This design was run with modified .lib files in place of the original ASAP7 PDK's. Gate delays, capacitances and power were changed (see the excerpt below), so these are not the results of the original ASAP7. The PDK's .lef, .gds and wire RC files are unchanged.

`src/rtl/uart_pkg.sv`:
```
// Shared types and constants for the UART transmit-side arbiter and its helpers.
package uart_pkg;

  localparam int UART_DW = 8;
  localparam int TMO_W   = 16;

  typedef enum logic [1:0] {
    IDLE = 2'd0,
    SEND = 2'd1,
    GAP  = 2'd2,
    LOCK = 2'd3
  } arb_state_e;

  // Next requester index after idx, wrapping at n.
  function automatic int wrap_inc(input int idx, input int n);
    return (idx >= n - 1) ? 0 : idx + 1;
  endfunction

endpackage

```
`src/rtl/uart_tx_arb_if.sv`:
```
// Requester-side byte streams plus the single stream toward uart_tx.
interface uart_tx_arb_if import uart_pkg::*; #(
  parameter int NREQ = 4
);
  logic [NREQ-1:0]         req_valid;
  logic [NREQ*UART_DW-1:0] req_data;
  logic [NREQ-1:0]         req_last;
  logic [NREQ-1:0]         req_ready;
  logic                    m_valid;
  logic [UART_DW-1:0]      m_data;
  logic                    m_ready;

  // master: requesters plus the uart_tx sink; slave: the arbiter.
  modport master (
    output req_valid, req_data, req_last, m_ready,
    input  req_ready, m_valid, m_data
  );

  modport slave (
    input  req_valid, req_data, req_last, m_ready,
    output req_ready, m_valid, m_data
  );
endinterface

```
`src/rtl/uart_rr_pick.sv`:
```
// Combinational round-robin picker: first set bit of valid at or after ptr, modulo N.
module uart_rr_pick #(
  parameter int N  = 4,
  parameter int IW = $clog2(N)
) (
  input  logic [N-1:0]  valid,
  input  logic [IW-1:0] ptr,
  output logic [IW-1:0] win,
  output logic          any
);

  // rot[k] is the request k positions after ptr, so priority is simply lowest k.
  logic [N-1:0] rot;

  for (genvar gi = 0; gi < N; gi++) begin : g_rot
    logic [IW:0]   sum;
    logic [IW-1:0] idx;
    assign sum     = {1'b0, ptr} + (IW+1)'(gi);
    assign idx     = (sum >= (IW+1)'(N)) ? IW'(sum - (IW+1)'(N)) : IW'(sum);
    assign rot[gi] = valid[idx];
  end

  logic [IW-1:0] off;
  logic [IW:0]   wsum;

  always_comb begin
    off = '0;
    for (int k = N - 1; k >= 0; k--) begin
      if (rot[k]) off = IW'(k);
    end
    wsum = {1'b0, ptr} + {1'b0, off};
    win  = (wsum >= (IW+1)'(N)) ? IW'(wsum - (IW+1)'(N)) : IW'(wsum);
  end

  assign any = |rot;

endmodule

```
`src/rtl/uart_tx_arb.sv`:
```
// Round-robin scheduler sharing one uart_tx among NREQ byte sources, with optional message lock and idle timeout.
module uart_tx_arb import uart_pkg::*; #(
  parameter  int NREQ = 4,
  localparam int IDW  = $clog2(NREQ)
) (
  input  logic             clk,
  input  logic             rst_b,
  input  logic             cfg_lock_en,
  input  logic [TMO_W-1:0] cfg_lock_tmo,
  uart_tx_arb_if.slave     bus,
  output logic [IDW-1:0]   grant_id,
  output logic             busy,
  output logic             lock_active,
  output logic             tmo_evt
);

  arb_state_e         state_reg, state_next;
  logic               m_valid_reg, m_valid_next;
  logic [UART_DW-1:0] m_data_reg, m_data_next;
  logic [IDW-1:0]     grant_reg, grant_next;
  logic [IDW-1:0]     rr_ptr_reg, rr_ptr_next;
  logic [TMO_W-1:0]   tmo_cnt_reg, tmo_cnt_next;
  logic               last_reg, last_next;
  logic               tmo_evt_reg, tmo_evt_next;

  logic [IDW-1:0]   pick_win;
  logic             pick_any;
  logic [IDW-1:0]   grant_inc;
  logic [TMO_W-1:0] tmo_inc;
  logic             take;
  logic [IDW-1:0]   take_id;
  logic [NREQ-1:0]  ready;

  uart_rr_pick #(.N(NREQ), .IW(IDW)) u_pick (
    .valid (bus.req_valid),
    .ptr   (rr_ptr_reg),
    .win   (pick_win),
    .any   (pick_any)
  );

  assign grant_inc = IDW'(wrap_inc(int'(grant_reg), NREQ));
  assign tmo_inc   = tmo_cnt_reg + 1'b1;

  always_comb begin
    state_next   = state_reg;
    m_valid_next = m_valid_reg;
    m_data_next  = m_data_reg;
    grant_next   = grant_reg;
    rr_ptr_next  = rr_ptr_reg;
    tmo_cnt_next = tmo_cnt_reg;
    last_next    = last_reg;
    tmo_evt_next = 1'b0;
    ready        = '0;
    take         = 1'b0;
    take_id      = pick_win;

    case (state_reg)
      IDLE: take = pick_any;
      SEND: begin
        if (bus.m_ready) begin
          m_valid_next = 1'b0;
          state_next   = GAP;
        end
      end
      // One dead cycle so uart_tx's stale tx_ready cannot accept a second byte.
      GAP: begin
        if (cfg_lock_en && !last_reg) begin
          tmo_cnt_next = '0;
          state_next   = LOCK;
        end else begin
          rr_ptr_next = grant_inc;
          state_next  = IDLE;
        end
      end
      LOCK: begin
        take_id = grant_reg;
        if (bus.req_valid[grant_reg]) begin
          take         = 1'b1;
          tmo_cnt_next = '0;
        end else if (!cfg_lock_en) begin
          rr_ptr_next = grant_inc;
          state_next  = IDLE;
        end else begin
          if (tmo_cnt_reg != '1) tmo_cnt_next = tmo_inc;
          if (cfg_lock_tmo != '0 && tmo_inc == cfg_lock_tmo) begin
            tmo_evt_next = 1'b1;
            rr_ptr_next  = grant_inc;
            state_next   = IDLE;
          end
        end
      end
      default: state_next = IDLE;
    endcase

    if (take) begin
      // Gated by rst_b so no requester sees an accept while reset is held.
      ready[take_id] = rst_b;
      m_valid_next   = 1'b1;
      m_data_next    = bus.req_data[take_id*UART_DW +: UART_DW];
      grant_next     = take_id;
      last_next      = bus.req_last[take_id];
      state_next     = SEND;
    end
  end

  always_ff @(posedge clk) begin
    if (!rst_b) begin
      state_reg   <= IDLE;
      m_valid_reg <= 1'b0;
      m_data_reg  <= '0;
      grant_reg   <= '0;
      rr_ptr_reg  <= '0;
      tmo_cnt_reg <= '0;
      last_reg    <= 1'b0;
      tmo_evt_reg <= 1'b0;
    end else begin
      state_reg   <= state_next;
      m_valid_reg <= m_valid_next;
      m_data_reg  <= m_data_next;
      grant_reg   <= grant_next;
      rr_ptr_reg  <= rr_ptr_next;
      tmo_cnt_reg <= tmo_cnt_next;
      last_reg    <= last_next;
      tmo_evt_reg <= tmo_evt_next;
    end
  end

  assign bus.req_ready = ready;
  assign bus.m_valid   = m_valid_reg;
  assign bus.m_data    = m_data_reg;
  assign grant_id      = grant_reg;
  assign busy          = (state_reg != IDLE);
  assign lock_active   = (state_reg == LOCK);
  assign tmo_evt       = tmo_evt_reg;

endmodule

```
`src/flat_wrapper.sv`:
```
// flat-port wrapper written by rule: the top's interface ports become plain ports
module uart_tx_arb_flat import uart_pkg::*;
#(
  parameter  int NREQ = 4,
  localparam int IDW  = $clog2(NREQ)
)
  (clk, rst_b, cfg_lock_en, cfg_lock_tmo, grant_id, busy, lock_active, tmo_evt, bus_req_valid, bus_req_data, bus_req_last, bus_m_ready, bus_req_ready, bus_m_valid, bus_m_data);
  uart_tx_arb_if #(.NREQ(NREQ)) bus_i ();
  input  logic clk;
  input  logic rst_b;
  input  logic cfg_lock_en;
  input  logic [TMO_W-1:0] cfg_lock_tmo;
  output logic [IDW-1:0] grant_id;
  output logic busy;
  output logic lock_active;
  output logic tmo_evt;
  input wire logic [$bits(bus_i.req_valid)-1:0] bus_req_valid;
  input wire logic [$bits(bus_i.req_data)-1:0] bus_req_data;
  input wire logic [$bits(bus_i.req_last)-1:0] bus_req_last;
  input wire logic [$bits(bus_i.m_ready)-1:0] bus_m_ready;
  output wire logic [$bits(bus_i.req_ready)-1:0] bus_req_ready;
  output wire logic [$bits(bus_i.m_valid)-1:0] bus_m_valid;
  output wire logic [$bits(bus_i.m_data)-1:0] bus_m_data;
  assign bus_i.req_valid = bus_req_valid;
  assign bus_i.req_data = bus_req_data;
  assign bus_i.req_last = bus_req_last;
  assign bus_i.m_ready = bus_m_ready;
  assign bus_req_ready = bus_i.req_ready;
  assign bus_m_valid = bus_i.m_valid;
  assign bus_m_data = bus_i.m_data;
  uart_tx_arb #(.NREQ(NREQ)) u_core (.clk(clk), .rst_b(rst_b), .cfg_lock_en(cfg_lock_en), .cfg_lock_tmo(cfg_lock_tmo), .bus(bus_i), .grant_id(grant_id), .busy(busy), .lock_active(lock_active), .tmo_evt(tmo_evt));
endmodule
```
`config.mk`:
```
export PLATFORM = asap7
export DESIGN_NAME = uart_tx_arb_flat
export DESIGN_NICKNAME = d
export VERILOG_FILES = /design/src/rtl/uart_pkg.sv /design/src/rtl/uart_tx_arb_if.sv /design/src/rtl/uart_rr_pick.sv /design/src/rtl/uart_tx_arb.sv /design/src/flat_wrapper.sv
export SDC_FILE = /design/constraint.sdc
export NUM_CORES = 1
export LEC_CHECK = 0
export ABC_AREA = 1
export BC_NLDM_LIB_FILES = /design/modified/asap7sc7p5t_AO_RVT_FF_nldm_211120.lib /design/modified/asap7sc7p5t_INVBUF_RVT_FF_nldm_220122.lib /design/modified/asap7sc7p5t_OA_RVT_FF_nldm_211120.lib /design/modified/asap7sc7p5t_SIMPLE_RVT_FF_nldm_211120.lib /design/modified/asap7sc7p5t_SEQ_RVT_FF_nldm_220123.lib
export BUFFER_PORTS_ARGS = -buffer_cell BUFx2_ASAP7_75t_R
export CORE_MARGIN = 1.5
export CORE_UTILIZATION = 55
export CORNER = BC
export DETAILED_ROUTE_END_ITERATION = 16
export PLACE_DENSITY = 0.8
export SLEW_MARGIN = 20
export SYNTH_ARGS = -nofsm -noshare
export SYNTH_HDL_FRONTEND = slang
export SYNTH_SLANG_ARGS = --single-unit
```
`constraint.sdc`:
```
# times in ps, capacitances in fF
create_clock -name clk -period 323 [get_ports clk]
set_clock_uncertainty 15 [all_clocks]
set_input_delay 16.15 -clock clk [delete_from_list [all_inputs] [get_ports clk]]
set_output_delay 16.15 -clock clk [all_outputs]
set_load 2 [all_outputs]
```
`asap7_excerpts/config.mk`:
```
# Excerpt of asap7/config.mk
# The design's config.mk overrides what is set with ?=.
export DONT_USE_CELLS          = *x1p*_ASAP7* *xp*_ASAP7*
export DONT_USE_CELLS          += SDF* ICG*
export IO_PLACER_H             ?= M4
export IO_PLACER_V             ?= M5
export PLACE_DENSITY ?= 0.60
export MIN_ROUTING_LAYER       ?= M2
export MIN_CLK_ROUTING_LAYER   ?= M4
export MAX_ROUTING_LAYER       ?= M7
```
`asap7_excerpts/tech.lef`:
```
# Excerpt of asap7/lef/asap7_tech_1x_201209.lef
LAYER M2
  TYPE ROUTING ;
  DIRECTION HORIZONTAL ;
  WIDTH 0.018 ;
  PITCH 0.045 0.036 ;
END M2
LAYER M3
  TYPE ROUTING ;
  DIRECTION VERTICAL ;
  PITCH 0.036 ;
  WIDTH 0.018 ;
END M3
LAYER M4
  TYPE ROUTING ;
  DIRECTION HORIZONTAL ;
  PITCH 0.048 ;
  WIDTH 0.024 ;
END M4
LAYER M5
  TYPE ROUTING ;
  DIRECTION VERTICAL ;
  PITCH 0.048 ;
  WIDTH 0.024 ;
END M5
LAYER M6
  TYPE ROUTING ;
  DIRECTION HORIZONTAL ;
  PITCH 0.064 ;
  WIDTH 0.032 ;
END M6
LAYER M7
  TYPE ROUTING ;
  DIRECTION VERTICAL ;
  PITCH 0.064 ;
  WIDTH 0.032 ;
  TYPE ROUTING ;
  DIRECTION VERTICAL ;
END M7
# Excerpt of asap7/lef/asap7sc7p5t_28_R_1x_220121a.lef
SITE asap7sc7p5t
  CLASS CORE ;
  SIZE 0.054 BY 0.270 ;
END asap7sc7p5t
```
`asap7_excerpts/setRC.tcl`:
```
# Excerpt of asap7/setRC.tcl
# Resistance in kohm and capacitance in fF, per um of wire. Final timing uses extracted values instead.
set_layer_rc -layer M2 -resistance 4.62311E-02 -capacitance 1.84542E-01
set_layer_rc -layer M3 -resistance 3.63251E-02 -capacitance 1.53955E-01
set_layer_rc -layer M4 -resistance 2.03083E-02 -capacitance 1.89434E-01
set_layer_rc -layer M5 -resistance 1.93005E-02 -capacitance 1.71593E-01
set_layer_rc -layer M6 -resistance 1.18619E-02 -capacitance 1.76146E-01
set_layer_rc -layer M7 -resistance 1.25311E-02 -capacitance 1.47030E-01
set_wire_rc -signal -resistance 3.23151E-02 -capacitance 1.73323E-01
set_wire_rc -clock -resistance 5.13971E-02 -capacitance 1.44549E-01
```
`asap7_excerpts/modified/cells.lib`:
```
/* modified .lib: these are not the original PDK's values */
/* An excerpt, not the whole library; the values are the modified ones that the flow read. It holds,
   for a selection of cell families, the type with the most total area after synthesis (run 1). It
   also covers part of the worst setup path after synthesis (run 1). Some of that path's arcs have
   their delay table, with only the index points near the path's slews and loads. Where several
   tables fit an arc's edges, the slowest sets its delay; tables that set no delay on this path are
   left out. Further tables are examples, with their first few index points only. All files have the
   units and conditions of the first. Other cells, attributes and tables are omitted. */
/* /design/modified/asap7sc7p5t_AO_RVT_FF_nldm_211120.lib (modified) */
library (asap7sc7p5t_AO_RVT_FF_nldm_211120) {
  delay_model : table_lookup;
  capacitive_load_unit (1,ff);
  leakage_power_unit : "1pW";
  time_unit : "1ps";
  voltage_unit : "1V";
  nom_voltage : 0.77;
  lu_table_template (delay_template_7x7_x1) {
    variable_1 : input_net_transition;
    variable_2 : total_output_net_capacitance;
  }
  cell (AO22x2_ASAP7_75t_R) {
    area : 0.1458;
    pin (Y) {
      direction : output;
      function : "(A1 * A2) + (B1 * B2)";
      timing () {
        related_pin : "B1";
        timing_sense : positive_unate;
        timing_type : combinational;
        when : "(!A1 * A2 * B2)";
        cell_rise (delay_template_7x7_x1) {
          index_1 ("20, 40");
          index_2 ("1.44, 2.88");
          values ( \
            "25.3423, 28.9751", \
            "28.9044, 32.6361" \
          );
        }
      }
    }
    pin (A1) {
      direction : input;
      capacitance : 0.429528;
      rise_capacitance : 0.429528;
      fall_capacitance : 0.42926;
    }
    pin (A2) {
      direction : input;
      capacitance : 0.466832;
      rise_capacitance : 0.461255;
      fall_capacitance : 0.466832;
    }
    pin (B1) {
      direction : input;
      capacitance : 0.457036;
      rise_capacitance : 0.457036;
      fall_capacitance : 0.451378;
    }
    pin (B2) {
      direction : input;
      capacitance : 0.486574;
      rise_capacitance : 0.486574;
      fall_capacitance : 0.486548;
    }
  }
  cell (AOI21x1_ASAP7_75t_R) {
    area : 0.11664;
    leakage_power () {
      value : 47.6676;
    }
    pin (Y) {
      direction : output;
      function : "(!A1 * !B) + (!A2 * !B)";
    }
    pin (A1) {
      direction : input;
      capacitance : 0.929842;
      rise_capacitance : 0.91746;
      fall_capacitance : 0.929842;
    }
    pin (A2) {
      direction : input;
      capacitance : 0.817327;
      rise_capacitance : 0.81663;
      fall_capacitance : 0.817327;
    }
    pin (B) {
      direction : input;
      capacitance : 0.931215;
      rise_capacitance : 0.931215;
      fall_capacitance : 0.929347;
    }
  }
}
/* /design/modified/asap7sc7p5t_INVBUF_RVT_FF_nldm_220122.lib (modified) */
library (asap7sc7p5t_INVBUF_RVT_FF_nldm_211120) {
  lu_table_template (delay_template_7x7_x1) {
    variable_1 : input_net_transition;
    variable_2 : total_output_net_capacitance;
  }
  power_lut_template (power_template_7x7_x1) {
    variable_1 : input_transition_time;
    variable_2 : total_output_net_capacitance;
  }
  cell (BUFx2_ASAP7_75t_R) {
    area : 0.0729;
    leakage_power () {
      value : 70.4527;
    }
    pin (Y) {
      direction : output;
      function : "A";
    }
    pin (A) {
      direction : input;
      capacitance : 0.559731;
      rise_capacitance : 0.559731;
      fall_capacitance : 0.559405;
    }
  }
  cell (BUFx6f_ASAP7_75t_R) {
    area : 0.1458;
    pin (Y) {
      direction : output;
      function : "A";
      timing () {
        related_pin : "A";
        timing_sense : positive_unate;
        timing_type : combinational;
        cell_rise (delay_template_7x7_x1) {
          index_1 ("10, 20, 40");
          index_2 ("5.76, 11.52");
          values ( \
            "17.3344, 20.8288", \
            "20.4001, 23.9096", \
            "24.6254, 28.2229" \
          );
        }
      }
    }
    pin (A) {
      direction : input;
      capacitance : 1.29317;
      rise_capacitance : 1.29317;
      fall_capacitance : 1.28973;
    }
  }
  cell (INVx1_ASAP7_75t_R) {
    area : 0.04374;
    leakage_power () {
      value : 30.3331;
    }
    pin (Y) {
      direction : output;
      function : "!A";
      timing () {
        related_pin : "A";
        timing_sense : negative_unate;
        timing_type : combinational;
        cell_fall (delay_template_7x7_x1) {
          index_1 ("10, 20");
          index_2 ("0.72, 1.44");
          values ( \
            "6.79699, 9.12722", \
            "8.55761, 11.6842" \
          );
        }
      }
      internal_power () {
        related_pin : "A";
        rise_power (power_template_7x7_x1) {
          index_1 ("5, 10, 20");
          index_2 ("0.72, 1.44, 2.88");
          values ( \
            "0.184215, 0.189724, 0.194245", \
            "0.177367, 0.180683, 0.184039", \
            "0.179759, 0.181054, 0.182135" \
          );
        }
      }
    }
    pin (A) {
      direction : input;
      capacitance : 0.60167;
      rise_capacitance : 0.601637;
      fall_capacitance : 0.60167;
    }
  }
}
/* /design/modified/asap7sc7p5t_OA_RVT_FF_nldm_211120.lib (modified) */
library (asap7sc7p5t_OA_RVT_FF_nldm_211120) {
  lu_table_template (delay_template_7x7_x1) {
    variable_1 : input_net_transition;
    variable_2 : total_output_net_capacitance;
  }
  cell (OAI21x1_ASAP7_75t_R) {
    area : 0.11664;
    leakage_power () {
      value : 57.692;
    }
    pin (Y) {
      direction : output;
      function : "(!A1 * !A2) + (!B)";
      timing () {
        related_pin : "A2";
        timing_sense : negative_unate;
        timing_type : combinational;
        cell_rise (delay_template_7x7_x1) {
          index_1 ("10, 20");
          index_2 ("2.88, 5.76, 11.52");
          values ( \
            "19.888, 30.0205, 50.2", \
            "23.1961, 33.3785, 53.5582" \
          );
        }
      }
    }
    pin (A1) {
      direction : input;
      capacitance : 1.2516;
      rise_capacitance : 1.2516;
      fall_capacitance : 1.23717;
    }
    pin (A2) {
      direction : input;
      capacitance : 1.08971;
      rise_capacitance : 1.08839;
      fall_capacitance : 1.08971;
    }
    pin (B) {
      direction : input;
      capacitance : 1.39268;
      rise_capacitance : 1.39205;
      fall_capacitance : 1.39268;
    }
  }
}
/* /design/modified/asap7sc7p5t_SIMPLE_RVT_FF_nldm_211120.lib (modified) */
library (asap7sc7p5t_SIMPLE_RVT_FF_nldm_250407) {
  lu_table_template (delay_template_7x7) {
    variable_1 : input_net_transition;
    variable_2 : total_output_net_capacitance;
  }
  power_lut_template (power_template_7x7) {
    variable_1 : input_transition_time;
    variable_2 : total_output_net_capacitance;
  }
  cell (AND2x2_ASAP7_75t_R) {
    area : 0.08748;
    cell_leakage_power : 53.0059;
    leakage_power () {
      value : 53.0059;
    }
    pin (Y) {
      direction : output;
      function : "(A * B)";
    }
    pin (A) {
      direction : input;
      capacitance : 0.469387;
      rise_capacitance : 0.469387;
      fall_capacitance : 0.460016;
    }
    pin (B) {
      direction : input;
      capacitance : 0.478919;
      rise_capacitance : 0.478195;
      fall_capacitance : 0.478919;
    }
  }
  cell (AND3x1_ASAP7_75t_R) {
    area : 0.08748;
    pin (Y) {
      direction : output;
      function : "(A * B * C)";
      timing () {
        related_pin : "A";
        timing_sense : positive_unate;
        timing_type : combinational;
        cell_rise (delay_template_7x7) {
          index_1 ("10, 20, 40");
          index_2 ("0.72, 1.44");
          values ( \
            "13.3308, 15.3262", \
            "15.2819, 17.2878", \
            "17.91, 19.9361" \
          );
        }
      }
    }
    pin (A) {
      direction : input;
      capacitance : 0.542257;
      rise_capacitance : 0.54151;
      fall_capacitance : 0.542257;
    }
    pin (B) {
      direction : input;
      capacitance : 0.508331;
      rise_capacitance : 0.508331;
      fall_capacitance : 0.499059;
    }
    pin (C) {
      direction : input;
      capacitance : 0.535696;
      rise_capacitance : 0.535696;
      fall_capacitance : 0.525787;
    }
  }
  cell (NAND2x1_ASAP7_75t_R) {
    area : 0.08748;
    cell_leakage_power : 69.3717;
    leakage_power () {
      value : 69.3717;
    }
    pin (Y) {
      direction : output;
      function : "(!A) + (!B)";
      timing () {
        related_pin : "B";
        timing_sense : negative_unate;
        timing_type : combinational;
        cell_rise (delay_template_7x7) {
          index_1 ("5, 10");
          index_2 ("2.88, 5.76");
          values ( \
            "16.4514, 26.7499", \
            "18.6129, 28.9835" \
          );
        }
      }
    }
    pin (A) {
      direction : input;
      capacitance : 0.841604;
      rise_capacitance : 0.841604;
      fall_capacitance : 0.815342;
    }
    pin (B) {
      direction : input;
      capacitance : 0.842829;
      rise_capacitance : 0.841573;
      fall_capacitance : 0.842829;
    }
  }
  cell (NOR2x1_ASAP7_75t_R) {
    area : 0.08748;
    cell_leakage_power : 28.8999;
    leakage_power () {
      value : 28.8999;
    }
    pin (Y) {
      direction : output;
      function : "(!A * !B)";
      timing () {
        related_pin : "A";
        timing_sense : negative_unate;
        timing_type : combinational;
        cell_fall (delay_template_7x7) {
          index_1 ("5, 10");
          index_2 ("0.72, 1.44, 2.88");
          values ( \
            "6.13056, 7.7008, 10.7311", \
            "7.45764, 9.04341, 12.0917" \
          );
        }
      }
      internal_power () {
        related_pin : "B";
        rise_power (power_template_7x7) {
          index_1 ("5, 10");
          index_2 ("0.72, 1.44");
          values ( \
            "0.454566, 0.465071", \
            "0.442886, 0.451598" \
          );
        }
      }
    }
    pin (A) {
      direction : input;
      capacitance : 1.15481;
      rise_capacitance : 1.11592;
      fall_capacitance : 1.15481;
    }
    pin (B) {
      direction : input;
      capacitance : 1.17044;
      rise_capacitance : 1.17044;
      fall_capacitance : 1.16836;
    }
  }
  cell (OR3x1_ASAP7_75t_R) {
    area : 0.08748;
    cell_leakage_power : 61.8857;
    leakage_power () {
      value : 61.8857;
    }
    pin (Y) {
      direction : output;
      function : "(A) + (B) + (C)";
      timing () {
        related_pin : "A";
        timing_sense : positive_unate;
        timing_type : combinational;
        cell_rise (delay_template_7x7) {
          index_1 ("5, 10");
          index_2 ("0.72, 1.44");
          values ( \
            "9.08683, 10.9802", \
            "10.3669, 12.2626" \
          );
        }
      }
    }
    pin (A) {
      direction : input;
      capacitance : 0.496808;
      rise_capacitance : 0.496808;
      fall_capacitance : 0.495875;
    }
    pin (B) {
      direction : input;
      capacitance : 0.466022;
      rise_capacitance : 0.45711;
      fall_capacitance : 0.466022;
    }
    pin (C) {
      direction : input;
      capacitance : 0.491164;
      rise_capacitance : 0.481204;
      fall_capacitance : 0.491164;
    }
  }
  cell (XOR2x2_ASAP7_75t_R) {
    area : 0.16038;
    cell_leakage_power : 78.86;
    leakage_power () {
      value : 78.86;
    }
    pin (Y) {
      direction : output;
      function : "(A * !B) + (!A * B)";
      timing () {
        related_pin : "A";
        timing_sense : non_unate;
        timing_type : combinational;
        cell_rise (delay_template_7x7) {
          index_1 ("5, 10, 20");
          index_2 ("1.44, 2.88, 5.76");
          values ( \
            "26.9915, 30.0124, 35.1547", \
            "28.7061, 31.7317, 36.873", \
            "31.6879, 34.7161, 39.8606" \
          );
        }
      }
    }
    pin (A) {
      direction : input;
      capacitance : 1.0257;
      rise_capacitance : 0.946281;
      fall_capacitance : 1.0257;
    }
    pin (B) {
      direction : input;
      capacitance : 1.11419;
      rise_capacitance : 1.11419;
      fall_capacitance : 1.10746;
    }
  }
}
/* /design/modified/asap7sc7p5t_SEQ_RVT_FF_nldm_220123.lib (modified) */
library (asap7sc7p5t_SEQ_RVT_FF_nldm_220123) {
  lu_table_template (delay_template_7x7) {
    variable_1 : input_net_transition;
    variable_2 : total_output_net_capacitance;
  }
  power_lut_template (passive_power_template_7x1) {
    variable_1 : input_transition_time;
  }
  cell (DFFHQNx1_ASAP7_75t_R) {
    area : 0.2916;
    leakage_power () {
      value : 131.107;
    }
    pin (QN) {
      direction : output;
      function : "IQN";
      timing () {
        related_pin : "CLK";
        timing_sense : non_unate;
        timing_type : rising_edge;
        cell_rise (delay_template_7x7) {
          index_1 ("5, 10");
          index_2 ("1.44, 2.88");
          values ( \
            "34.4902, 39.5556", \
            "35.9159, 40.9871" \
          );
        }
      }
    }
    pin (CLK) {
      direction : input;
      capacitance : 0.381067;
      rise_capacitance : 0.377738;
      fall_capacitance : 0.381067;
      internal_power () {
        when : "(!D * !QN)";
        fall_power (passive_power_template_7x1) {
          index_1 ("5, 10, 20");
          values ( \
            "0.510957, 0.506832, 0.503161" \
          );
        }
      }
    }
    pin (D) {
      direction : input;
      capacitance : 0.453585;
      rise_capacitance : 0.453585;
      fall_capacitance : 0.452057;
    }
    ff (IQN,IQNN) {
      clocked_on : "CLK";
      next_state : "!D";
    }
  }
}
```
Results with the modified .lib:
Word level (Yosys, flattened, before mapping)
Index checks and enable logic that the tools add are counted.
Storage, ports and cells
  latch bits: 0
  logic and storage cells: 122
  output and inout port bits: 18
  memories: 0
  memory bits (writable): 0
  input bits: 60
  ROM bits: 0
  flip-flop bits (word level): 33
Cells by class
  bitwise operators: 4
  multiplexer cells: 49
  $add $sub $neg: 11
  $lt $le $gt $ge: 13
  shift operators: 1
  $mul: 0
  reductions and logical operators: 20
  divide/modulo/power cells: 0
  equality and inequality tests: 15
Operators with widths (number)
  16-bit two-way mux: 4
  2-bit two-way mux: 20
  16-bit one-hot mux with 2 select lines: 1
  32-bit by 6-bit variable part select with 8-bit output: 1
  2-bit by 3-bit < comparator with 1-bit output, second input constant: 6
  16-bit by 1-bit adder with 16-bit output, second input constant: 1
  16-bit == test: 1
  16-bit inequality test, second input constant: 1
  4-bit AND reduction: 4
  16-bit nonzero test: 1
  1-bit two-way mux: 13
  1-bit binary-select mux with 2-bit select: 6
  3-bit greater-or-equal comparator, second input constant: 4
  3-bit by 2-bit inequality test with 1-bit output, second input constant: 4
  2-bit by 1-bit subtractor with 2-bit output, second input constant: 5
  2-bit nonzero test: 4
  4-bit OR reduction: 2
  2-bit by 2-bit adder with 3-bit output, second input constant: 2
  2-bit inequality test, second input constant: 3
  2-bit one-hot mux with 3 select lines: 1
  4-bit AND: 1
  2-bit == test, second input constant: 2
  4-bit two-way mux: 1
  4-bit by 2-bit inequality test with 1-bit output, second input constant: 1
  20 further kinds: 24

Logic depth before layout (Yosys ltp)
Gate-level depths: netlist (run 1).
  depth in word-level cells: 19
  mapped depth: 18
  mapped depth without buffers: 17

By module
From an unflattened synthesis (run 1), not the netlist that was laid out.
Second synthesis, totals
  cells, all modules: 468
  area total of the unflattened synthesis: 50.418 um2
Modules (own cells, without submodules)
  uart_tx_arb: area each 43.448 um2, cells an instance 407, seq. area each 9.623 um2, times used 1
  uart_rr_pick: area each 6.969 um2, cells an instance 61, seq. area each 0.000 um2, times used 1

Worst setup path after synthesis (run 1)
Ideal clock, no wire load.
  path type: register to register
  from: register u_core.rr_ptr_reg[0]
  to: register u_core.grant_reg[1], in the netlist u_core.grant_id[1]
  required time: 293.7 ps
  slack: 44.0 ps
  clock period less this slack: 279.0 ps
  arrival time: 249.7 ps
  buffers on the path: 2
  cell stages (with the launch flop): 15
  library setup time: 14.3 ps
  cell sequence: DFFHQNx1 > BUFx6f > AND2x2 > NOR2x1 > AND2x2 > NOR2x2 > INVx1 > NAND2x1 > AND3x1 > NOR2x1 > NOR2x1 > NOR2x1 > OAI21x1 > BUFx3 > AO22x2
Between the ends
  word-level cells in the longest chain between the ends: 13
  elaborated cells between the ends (all ways): 34
  those cells by class: 9 x add/sub; 5 x order compare; 19 x mux; 1 x reduce/logical
RTL lines
  start, declared: RTL line uart_tx_arb.sv:21  | logic [IDW-1:0] rr_ptr_reg, rr_ptr_next;
  start signal, assigned: RTL line uart_tx_arb.sv:121  | rr_ptr_reg <= rr_ptr_next;
  2-bit by 2-bit adder with 3-bit output: RTL line uart_rr_pick.sv:18  | assign sum = {1'b0, ptr} + (IW+1)'(gi);
  3-bit greater-or-equal comparator / 2-bit by 1-bit subtractor with 2-bit output (equally long branches): RTL line uart_rr_pick.sv:19  | assign idx = (sum >= (IW+1)'(N)) ? IW'(sum - (IW+1)'(N)) : IW'(sum);
  2-bit two-way mux: RTL line uart_rr_pick.sv:19
  1-bit binary-select mux with 2-bit select: RTL line uart_rr_pick.sv:20  | assign rot[gi] = valid[idx];
  1-bit two-way mux (not written as such): RTL line uart_rr_pick.sv:20
  2-bit two-way mux (4 in series): RTL line uart_rr_pick.sv:29  | if (rot[k]) off = IW'(k);
  2-bit by 2-bit adder with 3-bit output: RTL line uart_rr_pick.sv:31  | wsum = {1'b0, ptr} + {1'b0, off};
  3-bit greater-or-equal comparator / 2-bit by 1-bit subtractor with 2-bit output (equally long branches): RTL line uart_rr_pick.sv:32  | win = (wsum >= (IW+1)'(N)) ? IW'(wsum - (IW+1)'(N)) : IW'(wsum);
  2-bit two-way mux: RTL line uart_rr_pick.sv:32
  2-bit two-way mux: RTL line uart_tx_arb.sv:57  | case (state_reg)
  end signal, assigned: RTL line uart_tx_arb.sv:120  | grant_reg <= grant_next;
  end, declared: RTL line uart_tx_arb.sv:20  | logic [IDW-1:0] grant_reg, grant_next;
Several ways; a longest one is shown, not always the timed one. The select of a mux whose other input is x is not followed.
A chain may end at the register's enable or synchronous reset.

Final worst setup path (run 1)
  from: register u_core.rr_ptr_reg[0]
  to: output port bus_req_ready[1]
Between the ends
  word-level cells in the longest chain between the ends: 19
  elaborated cells between the ends (all ways): 41
  those cells by class: 9 x add/sub; 7 x order compare; 22 x mux; 1 x bitwise; 2 x reduce/logical
RTL lines
  2-bit by 2-bit adder with 3-bit output: RTL line uart_rr_pick.sv:18
  3-bit greater-or-equal comparator / 2-bit by 1-bit subtractor with 2-bit output (equally long branches): RTL line uart_rr_pick.sv:19
  2-bit two-way mux: RTL line uart_rr_pick.sv:19
  1-bit binary-select mux with 2-bit select: RTL line uart_rr_pick.sv:20
  1-bit two-way mux (not written as such): RTL line uart_rr_pick.sv:20
  2-bit two-way mux (4 in series): RTL line uart_rr_pick.sv:29
  2-bit by 2-bit adder with 3-bit output: RTL line uart_rr_pick.sv:31
  3-bit greater-or-equal comparator / 2-bit by 1-bit subtractor with 2-bit output (equally long branches): RTL line uart_rr_pick.sv:32
  2-bit two-way mux: RTL line uart_rr_pick.sv:32
  2-bit two-way mux: RTL line uart_tx_arb.sv:57
  2-bit by 3-bit < comparator with 1-bit output (not written as such) / 2-bit by 1-bit greater-or-equal comparator with 1-bit output (equally long branches): RTL line uart_tx_arb.sv:97  | ready[take_id] = rst_b;
  1-bit logical AND (not written as such): RTL line uart_tx_arb.sv:97
  1-bit two-way mux (not written as such): RTL line uart_tx_arb.sv:97
  1-bit demux with 2-bit select: RTL line uart_tx_arb.sv:97
  4-bit AND (no line)
  4-bit two-way mux (*): RTL line uart_tx_arb.sv:95  | if (take) begin
  end, declared: RTL line flat_wrapper.sv:21  | output wire logic [$bits(bus_i.req_ready)-1:0] bus_req_ready;
Mark *: on every way between the ends. The rest lies on a longest branch, timed or not. The select of a mux whose other input is x is not followed.

The excerpt's cells in the synthesized netlist (run 1)
Cells by type
  NOR2x1: number 184, total area 16.096 um2
  DFFHQNx1: number 33, total area 9.623 um2
  INVx1: number 97, total area 4.243 um2
  AND2x2: number 45, total area 3.937 um2
  AND3x1: number 27, total area 2.362 um2
  AOI21x1: number 12, total area 1.400 um2
  NAND2x1: number 16, total area 1.400 um2
  OAI21x1: number 12, total area 1.400 um2
  BUFx2: number 8, total area 0.583 um2
  XOR2x2: number 3, total area 0.481 um2
  BUFx6f: number 3, total area 0.437 um2
  AO22x2: number 1, total area 0.146 um2
  OR3x1: number 1, total area 0.087 um2
  types not in the excerpt (14): number 79, total area 10.250 um2
  all cells: number 521, total area 52.444 um2

Cell delays on the worst setup path before layout (run 1)
Ideal clock, no wire load.
Launch
  path type: register to register
  clock arrival at the launching flip-flop: 0.0 ps
Arcs
  DFFHQNx1: timing arc CLK -> QN, edges rise -> rise, slew at the input 0.0 ps, fanout 2, load capacitance 2.24 fF, cell delay 35.9 ps
  BUFx6f: timing arc A -> Y, edges rise -> rise, slew at the input 20.6 ps, fanout 10, load capacitance 8.63 fF, cell delay 22.3 ps
  AND2x2: timing arc A -> Y, edges rise -> rise, slew at the input 14.8 ps, fanout 1, load capacitance 1.12 fF, cell delay 12.2 ps
  NOR2x1: timing arc A -> Y, edges rise -> fall, slew at the input 5.9 ps, fanout 2, load capacitance 0.92 fF, cell delay 6.8 ps
  AND2x2: timing arc A -> Y, edges fall -> fall, slew at the input 7.9 ps, fanout 1, load capacitance 2.23 fF, cell delay 13.1 ps
  NOR2x2: timing arc A -> Y, edges fall -> rise, slew at the input 7.2 ps, fanout 2, load capacitance 2.96 fF, cell delay 8.3 ps
  INVx1: timing arc A -> Y, edges rise -> fall, slew at the input 11.0 ps, fanout 1, load capacitance 0.84 fF, cell delay 7.4 ps
  NAND2x1: timing arc B -> Y, edges fall -> rise, slew at the input 8.4 ps, fanout 5, load capacitance 3.32 fF, cell delay 19.5 ps
  AND3x1: timing arc A -> Y, edges rise -> rise, slew at the input 33.9 ps, fanout 1, load capacitance 1.12 fF, cell delay 18.2 ps
  NOR2x1: timing arc A -> Y, edges rise -> fall, slew at the input 9.2 ps, fanout 1, load capacitance 1.17 fF, cell delay 8.2 ps
  NOR2x1: timing arc B -> Y, edges fall -> rise, slew at the input 10.1 ps, fanout 1, load capacitance 1.12 fF, cell delay 7.5 ps
  NOR2x1: timing arc A -> Y, edges rise -> fall, slew at the input 9.7 ps, fanout 2, load capacitance 2.26 fF, cell delay 10.7 ps
  OAI21x1: timing arc A2 -> Y, edges fall -> rise, slew at the input 13.9 ps, fanout 3, load capacitance 3.01 fF, cell delay 21.7 ps
  BUFx3: timing arc A -> Y, edges rise -> rise, slew at the input 43.9 ps, fanout 10, load capacitance 9.66 fF, cell delay 33.8 ps
  AO22x2: timing arc B1 -> Y, edges rise -> rise, slew at the input 27.6 ps, fanout 1, load capacitance 0.45 fF, cell delay 24.2 ps
At the end point
  arrival time: 249.7 ps
  required time: 293.7 ps
  slack: 44.0 ps

Results with the modified .lib:
==> results.py, run 1 <==
metrics = {
    "grt": {
        "grt_max_degree": 21,
        "grt_pass1_vias": 4012,
        "grt-ovfl-total": 0,
        "track_usage_pct": 8.02,
        "grt_pass1_wl_um": 1760,
    },
    "power": {
        "power_frac_comb_pct": 58.5,
        "intPower_mw": 0.287,
        "p_sw_share_pct": 45.9,
        "switchingPower_mw": 0.244,
        "ir_drop_uv": 2680,
        "total_leakage_power_nw": 26.6,
        "seqPwrFrac_pct": 25.3,
        "power.density_nw_per_um2": 8610,
        "clkPwrFrac_pct": 16.2,
    },
    "critical_path": {
        "worst_path_largest_cell_delay_ps": 44,
        "crit_start": "u_core.rr_ptr_reg[0]$_SDFFE_PN0P_",
        "startpoint_type": "register",
        "r2r-start": "u_core.rr_ptr_reg[0]$_SDFFE_PN0P_",
        "cp.arrival_ps": 279,
        "path_class": "register to primary output",
        "cpMostUsedCell": "NOR2x1",
        "cp_max_fo": 6,
        "cp-end-kind": "primary output",
        "path_cells": "BUFx6f -> XOR2x2 -> NOR2x1 -> NOR2x2 -> NAND2x2 -> INVx2 -> AOI21x1 -> NOR2x1 -> NOR2x1 -> INVx2 -> NOR2x1 -> AND2x2 -> BUFx2",
        "crit_buf_inv": 4,
        "cp.required_ps": 292,
        "path_delay_family": "simple AND/OR/NAND/NOR gates",
        "cpMaxStageDelayCell": "DFFHQNx2",
    },
    "synthesis": {
        "synth_top_cell_area_share_pct": 30.7,
        "synthArstFlopShare_pct": 0,
        "ys_seq_area_share_pct": 18.3,
        "yosys.area_share.adder_pct": 0,
        "ys_top_cells_by_count": "NOR2x1 (184), INVx1 (97), AND2x2 (45)",
        "syn_area_um2": 52.4,
        "synthXorXnorAreaFrac_pct": 1.56,
        "synth_compound_area_share_pct": 10.3,
        "yosysMostFrequentCell": "NOR2x1",
        "avgSynthCellArea_um2": 0.101,
        "synth_comb_area_leader": "simple AND/OR/NAND/NOR gates",
        "synthSimpleGateAreaFrac_pct": 58.3,
        "synth-warning-count": 1,
        "synth_top_area_cell": "NOR2x1",
        "synthTopCellsByArea": "NOR2x1 (31%), DFFHQNx1 (18%), NOR3x1 (9.5%), INVx1 (8.1%), AND2x2 (7.5%)",
        "syn_nets": 581,
        "synth_cell_type_count": 27,
        "synth-seq-cells": 33,
        "ys.flop_type": "DFFHQNx1",
        "syn_inst": 521,
    },
    "route": {
        "vias_per_cell": 5.97,
        "wl_per_cell_um": 1.54,
        "routed_wl_um": 1060,
        "antenna_left": 0,
        "drc": 0,
        "drt-initial-drc-count": 53,
        "first_pass_iters": 2,
        "via_count": 4092,
    },
    "cells_and_area": {
        "num-fill-cells": 506,
        "final_core_utilization_pct": 67.2,
        "drive_above_1_share_pct": 30.7,
        "fin_area_um2": 61.7,
        "largest_register_ffs": 16,
        "final_cells": 685,
        "final_net_count": 674,
        "area_growth_syn_to_layout_pct": 17.6,
        "diodes": 0,
    },
    "timing": {
        "hold_viol": 0,
        "fmax_ghz": 3.23,
        "hold_ws_ps": 0.890,
        "period_minus_slack_ps": 310,
        "slew_headroom_pct": 74.0,
        "rsz0062_at_grt": "yes",
        "maxSlewViolCount": 0,
        "finalCritPeriodShare_pct": 95.9,
        "worst_slew_pin_slew_ps": 83.3,
        "setup_violations": 0,
    },
    "die": {
        "start_util_pct": 57.1,
        "coreArea_um2": 91.9,
        "die_h_um": 12.8,
        "dieArea_um2": 163,
        "rows": 35,
        "ios": 78,
        "dieWidth_um": 12.8,
    },
    "place": {
        "io_buffers": 77,
        "dp_hpwl_um": 868,
        "dpl_cell_area_um2": 58.8,
        "dp_cells": 654,
        "place.gp.congestion": 0.540,
    },
    "clocking": {
        "htree_levels": 2,
        "cts_root_buf": "BUFx2",
        "cts_buffers": 5,
        "clockBufferDepth": 2,
        "clkSinkCount": 33,
        "clk_pin_slew_ps": 23,
        "clock_latency_ps": 44,
        "cts_tree": "done",
    },
    "outcome": {
        "status": "finished clean",
    },
    "worst_hold_path": {
        "hold_class": "primary input to register",
        "worstHoldStart": "bus_req_data[15]",
    },
    "job": {
        "cap_viol_max_count": 0,
    },
}
-- power by group through the flow --
stage | Clock (mW) | Combinational [mW] | Sequential, mW
floorplan | 0 | 0.239 | 0.137
global placement | 0 | 0.281 | 0.140
detailed placement | 0 | 0.285 | 0.140
CTS | 0.0873 | 0.303 | 0.134
global route | 0.0910 | 0.326 | 0.135
finish | 0.0860 | 0.311 | 0.134
-- cells in the final DEF, fill, tap and decap left out --
master / n
NAND2x1: 15
AND2x2: 45
AOI22x1: 1
DFFHQNx2: 2
DFFHQNx1: 31
AND3x1: 27
AO22x2: 1
NAND2x2: 1
NOR2x2: 9
NOR3x1: 31
XNOR2x2: 1
AND5x1: 1
AND4x1: 3
OR3x1: 1
INVx1: 94
BUFx6f: 2
BUFx2: 95
OAI21x1: 12
INVx2: 5
NOR3x2: 1
AOI21x1: 12
XOR2x2: 3
AND2x4: 1
AO21x1: 15
BUFx3: 10
BUFx5: 2
XNOR2x1: 1
BUFx4f: 1
NOR2x1: 182
OA21x2: 10
-- worst min-delay path: stages --
cell	delay (ps)
BUFx2	12
INVx1	7
NOR2x1	7
NOR2x1	6
NOR2x1	7
NOR2x1	7
OAI21x1	8
-- cells by family after synthesis --
group           after synthesis
xor+xnor                      5
flops                        33
buf+inv                     116
compound gates               51
simple gates                316
-- metal layers --
layer,vias up,GRT usage [%],routed length [um]
M1,1752,-,-
M5,0,2.24,33
M6,0,0,0
M3,200,17.1,525
M2,2107,16.7,382
M7,-,0,0
M4,33,2.78,114
-- final cells by class --
type | count | area [um^2] | share of cell area, %
timing repair buffer | 103 | 7.84 | 12.7
multi-input combinational | 373 | 37.1 | 60.2
sequential | 33 | 9.65 | 15.6
clock inverter | 1 | 0.0583 | 0.0945
inverter | 98 | 4.34 | 7.04
tap | 70 | 2.04 | 3.31
clock buffer | 7 | 0.598 | 0.969
-- worst paths after layout --
path / slack [ps] / cells after the start / end
worst min register to register: 36 / 2 / u_core.bus.m_valid$_SDFFE_PN0P_
worst min-delay path: 0.9 / 7 / u_core.bus.m_data[7]$_SDFFE_PN0P_
worst max-delay path: 13 / 13 / bus_req_ready[1]
worst max register to register: 15 / 17 / u_core.bus.m_data[2]$_SDFFE_PN0P_
-- per-stage QoR --
step           setup slack [ps]  TNS, ps  power, mW
2_1_floorplan              44.0        0      0.375
3_3_place_gp               23.6        0      0.421
3_5_place_dp               17.0        0      0.425
4_1_cts                   0.933        0      0.524
5_1_grt                 -0.0465  -0.0465      0.553
6_report                   13.1        0      0.531
-- what timing repair did --
item | CTS | global route
hold endpoints to repair | 17 | 0
pin swaps | 1 | 6
setup buffers | 3 | 4
hold buffers | 15 | 0
resized for setup | 4 | 9
cloned | 1 | 0
setup endpoints to repair | 4 | 4
(Power assumes the default switching activity.)
==> run 2: changes to the inputs <==
Settings changed: CORE_MARGIN 1.5 to unset.
Results with the modified .lib:
==> run 2 against run 1 <==
Routed wire length shrank 1.6%. Register-to-register slack lost 4 ps. Setup slack lost 3.8 ps. Core utilization grew 0.33 points. Cell count grew 0.58%. Clock power shrank 14%. Die area shrank 15%. Sequential power is essentially flat. Design area grew 0.50%. Non-clock buffer count grew 4. Via count shrank 0.29%. Largest power group unchanged.
==> results.py, run 2 (same netlist as run 1, synthesis figures left out) <==
metrics = {
    "worst_hold_path": {
        "hold_class": "primary input to register",
        "worstHoldStart": "bus_req_data[14]",
    },
    "grt": {
        "top_usage_layer": "M2",
        "grt-ovfl-total": 0,
        "grt_pass1_vias": 3995,
        "grt_pass1_wl_um": 1720,
        "track_usage_pct": 9.28,
        "use_m3_pct": 19.5,
        "grt_max_degree": 21,
        "grt_util_m2_pct": 20.1,
        "m4_usage_pct": 2.75,
    },
    "critical_path": {
        "crit_buf_inv": 3,
        "startpoint_type": "register",
        "path_delay_family": "simple AND/OR/NAND/NOR gates",
        "crit_start": "u_core.rr_ptr_reg[0]$_SDFFE_PN0P_",
        "cp_max_fo": 6,
        "path_class": "register to primary output",
        "rrSetupSlack_ps": 11,
        "cpMostUsedCell": "NOR2x2",
        "worst_path_largest_cell_delay_ps": 45,
        "cp.required_ps": 292,
        "cp.arrival_ps": 283,
        "cp-end-kind": "primary output",
        "path_cells": "BUFx6f -> XOR2x2 -> NOR2x1 -> NOR2x2 -> NOR2x2 -> NOR2x2 -> NOR2x2 -> AND2x4 -> INVx3 -> NOR2x1 -> NOR2x1 -> NOR2x1 -> NOR2x2 -> AND3x1 -> BUFx3",
        "r2r-start": "u_core.rr_ptr_reg[0]$_SDFFE_PN0P_",
        "cpMaxStageDelayCell": "DFFHQNx2",
    },
    "die": {
        "rows": 35,
        "dieArea_um2": 138,
        "coreArea_um2": 91.9,
        "ios": 78,
        "die_h_um": 11.8,
        "start_util_pct": 57.1,
        "dieWidth_um": 11.8,
    },
    "timing": {
        "slew_headroom_pct": 74.3,
        "hold_ws_ps": 0.958,
        "hold_viol": 0,
        "fmax_ghz": 3.19,
        "period_minus_slack_ps": 314,
        "finalCritPeriodShare_pct": 97.1,
        "rsz0062_at_grt": "yes",
        "worst_slack_ps": 9.31,
        "setup_violations": 0,
        "maxSlewViolCount": 0,
        "worst_slew_pin_slew_ps": 82.3,
    },
    "cells_and_area": {
        "multiInputGateArea_um2": 37.1,
        "largest_register_ffs": 16,
        "final_net_count": 678,
        "seqCellArea_um2": 9.65,
        "drive_above_1_share_pct": 31.0,
        "fin_area_um2": 62.0,
        "diodes": 0,
        "layout_common_cells": "NOR2x1 (183), BUFx2 (96), INVx1 (94), AND2x2 (45)",
        "area_growth_syn_to_layout_pct": 18.2,
        "final_cells": 689,
        "num-fill-cells": 504,
        "final_common_cell": "NOR2x1",
    },
    "route": {
        "first_pass_iters": 3,
        "wl_m3_um": 518,
        "drt-m2-wl_um": 384,
        "drc": 0,
        "drt-initial-drc-count": 32,
        "via_count": 4080,
        "routed_wl_um": 1040,
        "antenna_left": 0,
        "vias_per_cell": 5.92,
        "dr_wl_m4_um": 106,
        "wl_per_cell_um": 1.51,
    },
    "clocking": {
        "clkSinkCount": 33,
        "clock_latency_ps": 45,
        "cts_tree": "done",
        "clk_pin_slew_ps": 25,
        "htree_levels": 2,
        "cts_buffers": 5,
        "cts_root_buf": "BUFx2",
        "clockBufferDepth": 2,
    },
    "power": {
        "power.density_nw_per_um2": 8460,
        "total_leakage_power_nw": 27.0,
        "ir_drop_uv": 2750,
    },
    "job": {
        "cap_viol_max_count": 0,
    },
    "place": {
        "io_buffers": 77,
        "pre_cts_ws_ps": 11.8,
        "dp_hpwl_um": 821,
        "dpl_cell_area_um2": 58.8,
        "dp_cells": 654,
        "place.gp.congestion": 0.544,
    },
    "outcome": {
        "status": "finished clean",
    },
}
run 2: per-stage QoR:
stage	setup TNS (ps)	util [%]	power, mW
after floorplan	0	-	0.375
after global placement	0	64.0	0.421
after detailed placement	0	64.0	0.424
after CTS	0	66.7	0.514
after global routing	-5.09	67.5	0.545
final	0	67.5	0.525
run 2: where the power goes:
part | internal (mW) | leakage [nW] | switching, mW | total [mW]
Clock | 0.0264 | 0.282 | 0.0474 | 0.0738
Sequential | 0.126 | 4.77 | 0.00809 | 0.134
Combinational | 0.124 | 21.9 | 0.193 | 0.317
run 2: tightest hold or removal path, cell delays in order:
cell     delay [ps]
BUFx2            13
INVx1             7
NOR2x1            7
NOR2x1            6
NOR2x1            7
NOR2x1            6
OAI21x1           8
run 2: layout make-up:
type | count | area share, %
clock buffers | 5 | 0.588
clock inverters | 3 | 0.306
inverters | 98 | 7.03
multi-input cells | 373 | 59.8
flip-flops and latches | 33 | 15.6
well taps | 70 | 3.29
repair buffers | 107 | 13.4
run 2: final timing paths:
kind	depth (start not counted)	to
setup / recovery	15	bus_req_ready[0]
hold / removal	7	u_core.bus.m_data[6]$_SDFFE_PN0P_
setup reg to reg	17	u_core.bus.m_data[5]$_SDFFE_PN0P_
hold reg to reg	2	u_core.bus.m_valid$_SDFFE_PN0P_
run 2: layer usage:
layer / vias up / part of all wire, %
M1: 1760 / -
M3: 205 / 50
M6: 0 / 0
M7: - / 0
M5: 0 / 2.7
M2: 2080 / 37
M4: 35 / 10
run 2: repair_timing:
item                                    4_1_cts  5_1_grt
hold endpoints to repair                     23        0
resized for setup                             4       15
setup buffers                                 4        4
endpoints found under the setup margin        4        9
pin swaps                                     1       12
hold buffers                                 18        0
gates cloned                                  1        0
==> run 3: changes to the inputs <==
Settings changed: CELL_PAD_IN_SITES_DETAIL_PLACEMENT set to 1, CELL_PAD_IN_SITES_GLOBAL_PLACEMENT set to 2, CORE_UTILIZATION 55 to 34, PLACE_DENSITY 0.8 to unset, PLACE_DENSITY_LB_ADDON set to 0.1, SLEW_MARGIN 20 to unset.
Results with the modified .lib:
==> run 3 against run 2 <==
First-iteration DRC count grew 34%. Setup slack worse by 1.8 ps. Register-to-register slack better by 3 ps. Sequential share of layout area shrank 0.48 points. Sequential power about the same. Non-clock buffer count rose by 13. Total power increased by 8.0%. Cell count increased by 4.8%. Highest routed layer unchanged.
==> results.py, run 3 (same netlist as run 1, synthesis figures left out) <==
metrics = {
    "critical_path": {
        "path_cells": "BUFx6f -> XOR2x2 -> AND2x2 -> NOR2x2 -> NOR2x1 -> AND3x1 -> NOR2x1 -> NOR2x1 -> NOR2x1 -> OAI21x1 -> AND3x1 -> BUFx3",
        "cpMostUsedCell": "NOR2x1",
        "cpMaxStageDelayCell": "DFFHQNx2",
        "cp_max_fo": 6,
        "cp.arrival_ps": 284,
        "path_class": "register to primary output",
        "startpoint_type": "register",
        "cp.required_ps": 292,
        "worst_path_largest_cell_delay_ps": 43,
        "cp-end-kind": "primary output",
    },
    "clocking": {
        "clockBufferDepth": 2,
        "cts_root_buf": "BUFx4",
        "clkSinkCount": 33,
        "htree_levels": 2,
        "cts_tree": "done",
        "clock_latency_ps": 49,
        "cts_buffers": 5,
        "clk_pin_slew_ps": 17,
    },
    "grt": {
        "grt_max_degree": 20,
        "grt_pass1_wl_um": 1920,
        "grt_pass1_vias": 4149,
        "track_usage_pct": 7.04,
        "grt-ovfl-total": 0,
    },
    "route": {
        "first_pass_iters": 3,
        "routed.top_layer": "M5",
        "drc": 0,
        "wl_m3_um": 575,
        "dr_wl_m4_um": 71,
        "routed_wl_um": 1180,
        "drt-m2-wl_um": 494,
        "antenna_left": 0,
        "vias_per_cell": 5.57,
        "wl_per_cell_um": 1.63,
        "via_count": 4021,
        "drt-initial-drc-count": 43,
    },
    "cells_and_area": {
        "multiInputGateArea_um2": 37.1,
        "area_growth_syn_to_layout_pct": 21.9,
        "drive_above_1_share_pct": 32.6,
        "largest_register_ffs": 16,
        "final_net_count": 691,
        "final_common_cell": "NOR2x1",
        "seqCellArea_um2": 9.65,
        "layout_common_cells": "NOR2x1 (182), BUFx2 (102), INVx1 (94), AND2x2 (45)",
        "final_cells": 722,
        "num-fill-cells": 1136,
        "diodes": 0,
    },
    "die": {
        "die_h_um": 14.4,
        "start_util_pct": 34.9,
        "ios": 78,
        "coreArea_um2": 150,
        "rows": 45,
        "dieWidth_um": 14.4,
        "dieArea_um2": 208,
    },
    "worst_hold_path": {
        "hold_class": "primary input to register",
    },
    "power": {
        "power.density_nw_per_um2": 8860,
        "total_leakage_power_nw": 27.9,
        "intPower_mw": 0.312,
        "p_sw_share_pct": 44.9,
        "switchingPower_mw": 0.254,
        "seqPwrFrac_pct": 23.8,
        "clkPwrFrac_pct": 16.3,
        "ir_drop_uv": 1740,
        "power_frac_comb_pct": 59.9,
    },
    "job": {
        "cap_viol_max_count": 0,
    },
    "timing": {
        "maxSlewViolCount": 0,
        "fmax_ghz": 3.17,
        "finalSetupTns_ps": 0,
        "rsz0062_at_grt": "yes",
        "worst_slack_ps": 7.55,
        "finalCritPeriodShare_pct": 97.7,
        "worst_slew_pin_slew_ps": 73.2,
        "slew_headroom_pct": 77.1,
        "setup_violations": 0,
        "hold_viol": 0,
        "hold_ws_ps": 2.52,
        "period_minus_slack_ps": 315,
    },
    "place": {
        "place.gp.congestion": 0.540,
        "dp_cells": 675,
        "dp_hpwl_um": 951,
        "io_buffers": 77,
        "pre_cts_ws_ps": 14.2,
    },
    "outcome": {
        "status": "finished clean",
    },
}
-- run 3: final cells by class --
type                    instances  share of cell area (%)
flip-flops and latches         33                    15.1
inverters                      98                    6.82
multi-input cells             373                    58.1
clock inverters                 2                   0.182
repair buffers                120                    14.8
well taps                      90                    4.10
clock buffers                   6                   0.912
-- run 3: power groups by stage --
stage | logic (mW) | registers (mW) | clock network, mW
after global placement | 0.287 | 0.140 | 0
after CTS | 0.329 | 0.135 | 0.0946
after global routing | 0.359 | 0.136 | 0.0992
final | 0.339 | 0.135 | 0.0925
after floorplan | 0.239 | 0.137 | 0
after detailed placement | 0.288 | 0.140 | 0
-- run 3: repair_timing --
item                                    4_1_cts  5_1_grt
gates cloned                                  1        1
hold buffers                                 28        0
hold endpoints to repair                     25        0
setup buffers                                 6        3
endpoints found under the setup margin        4       12
pin swaps                                     1       12
resized for setup                             5       17
-- run 3: final timing paths --
path,start,to,slack (ps),cells past startpoint
min reg2reg,u_core.last_reg$_SDFFE_PN0P_,u_core.last_reg$_SDFFE_PN0P_,36,3
min,rst_b,u_core.tmo_cnt_reg[6]$_SDFFE_PN0P_,3,3
max reg2reg,u_core.rr_ptr_reg[0]$_SDFFE_PN0P_,u_core.bus.m_data[4]$_SDFFE_PN0P_,13,17
max,u_core.rr_ptr_reg[0]$_SDFFE_PN0P_,bus_req_ready[2],8,12
-- run 3: metal layers --
| layer | up-vias | GRT usage, % |
|---|---|---|
| M1 | 1787 | - |
| M2 | 2065 | 15.0 |
| M3 | 135 | 14.7 |
| M4 | 34 | 2.10 |
| M5 | 0 | 2.13 |
| M6 | 0 | 0 |
| M7 | - | 0 |
-- run 3: critical path, delay by kind of cell (launching register included) --
family                 cells  cell delay, ps
AND/OR/NAND/NOR            8             100
flip-flops                 1              43
buffers and inverters      2              37
XOR/XNOR                   1              30
AO/OA/AOI/OAI              1              21
-- run 3: stage by stage --
stage	area (um^2)	util (%)	total power, mW
detailed placement	59.5	39.6	0.428
finish	63.9	42.6	0.567
CTS	63.0	42.0	0.559
global placement	59.5	39.6	0.426
global route	63.9	42.6	0.594
floorplan	52.4	-	0.375
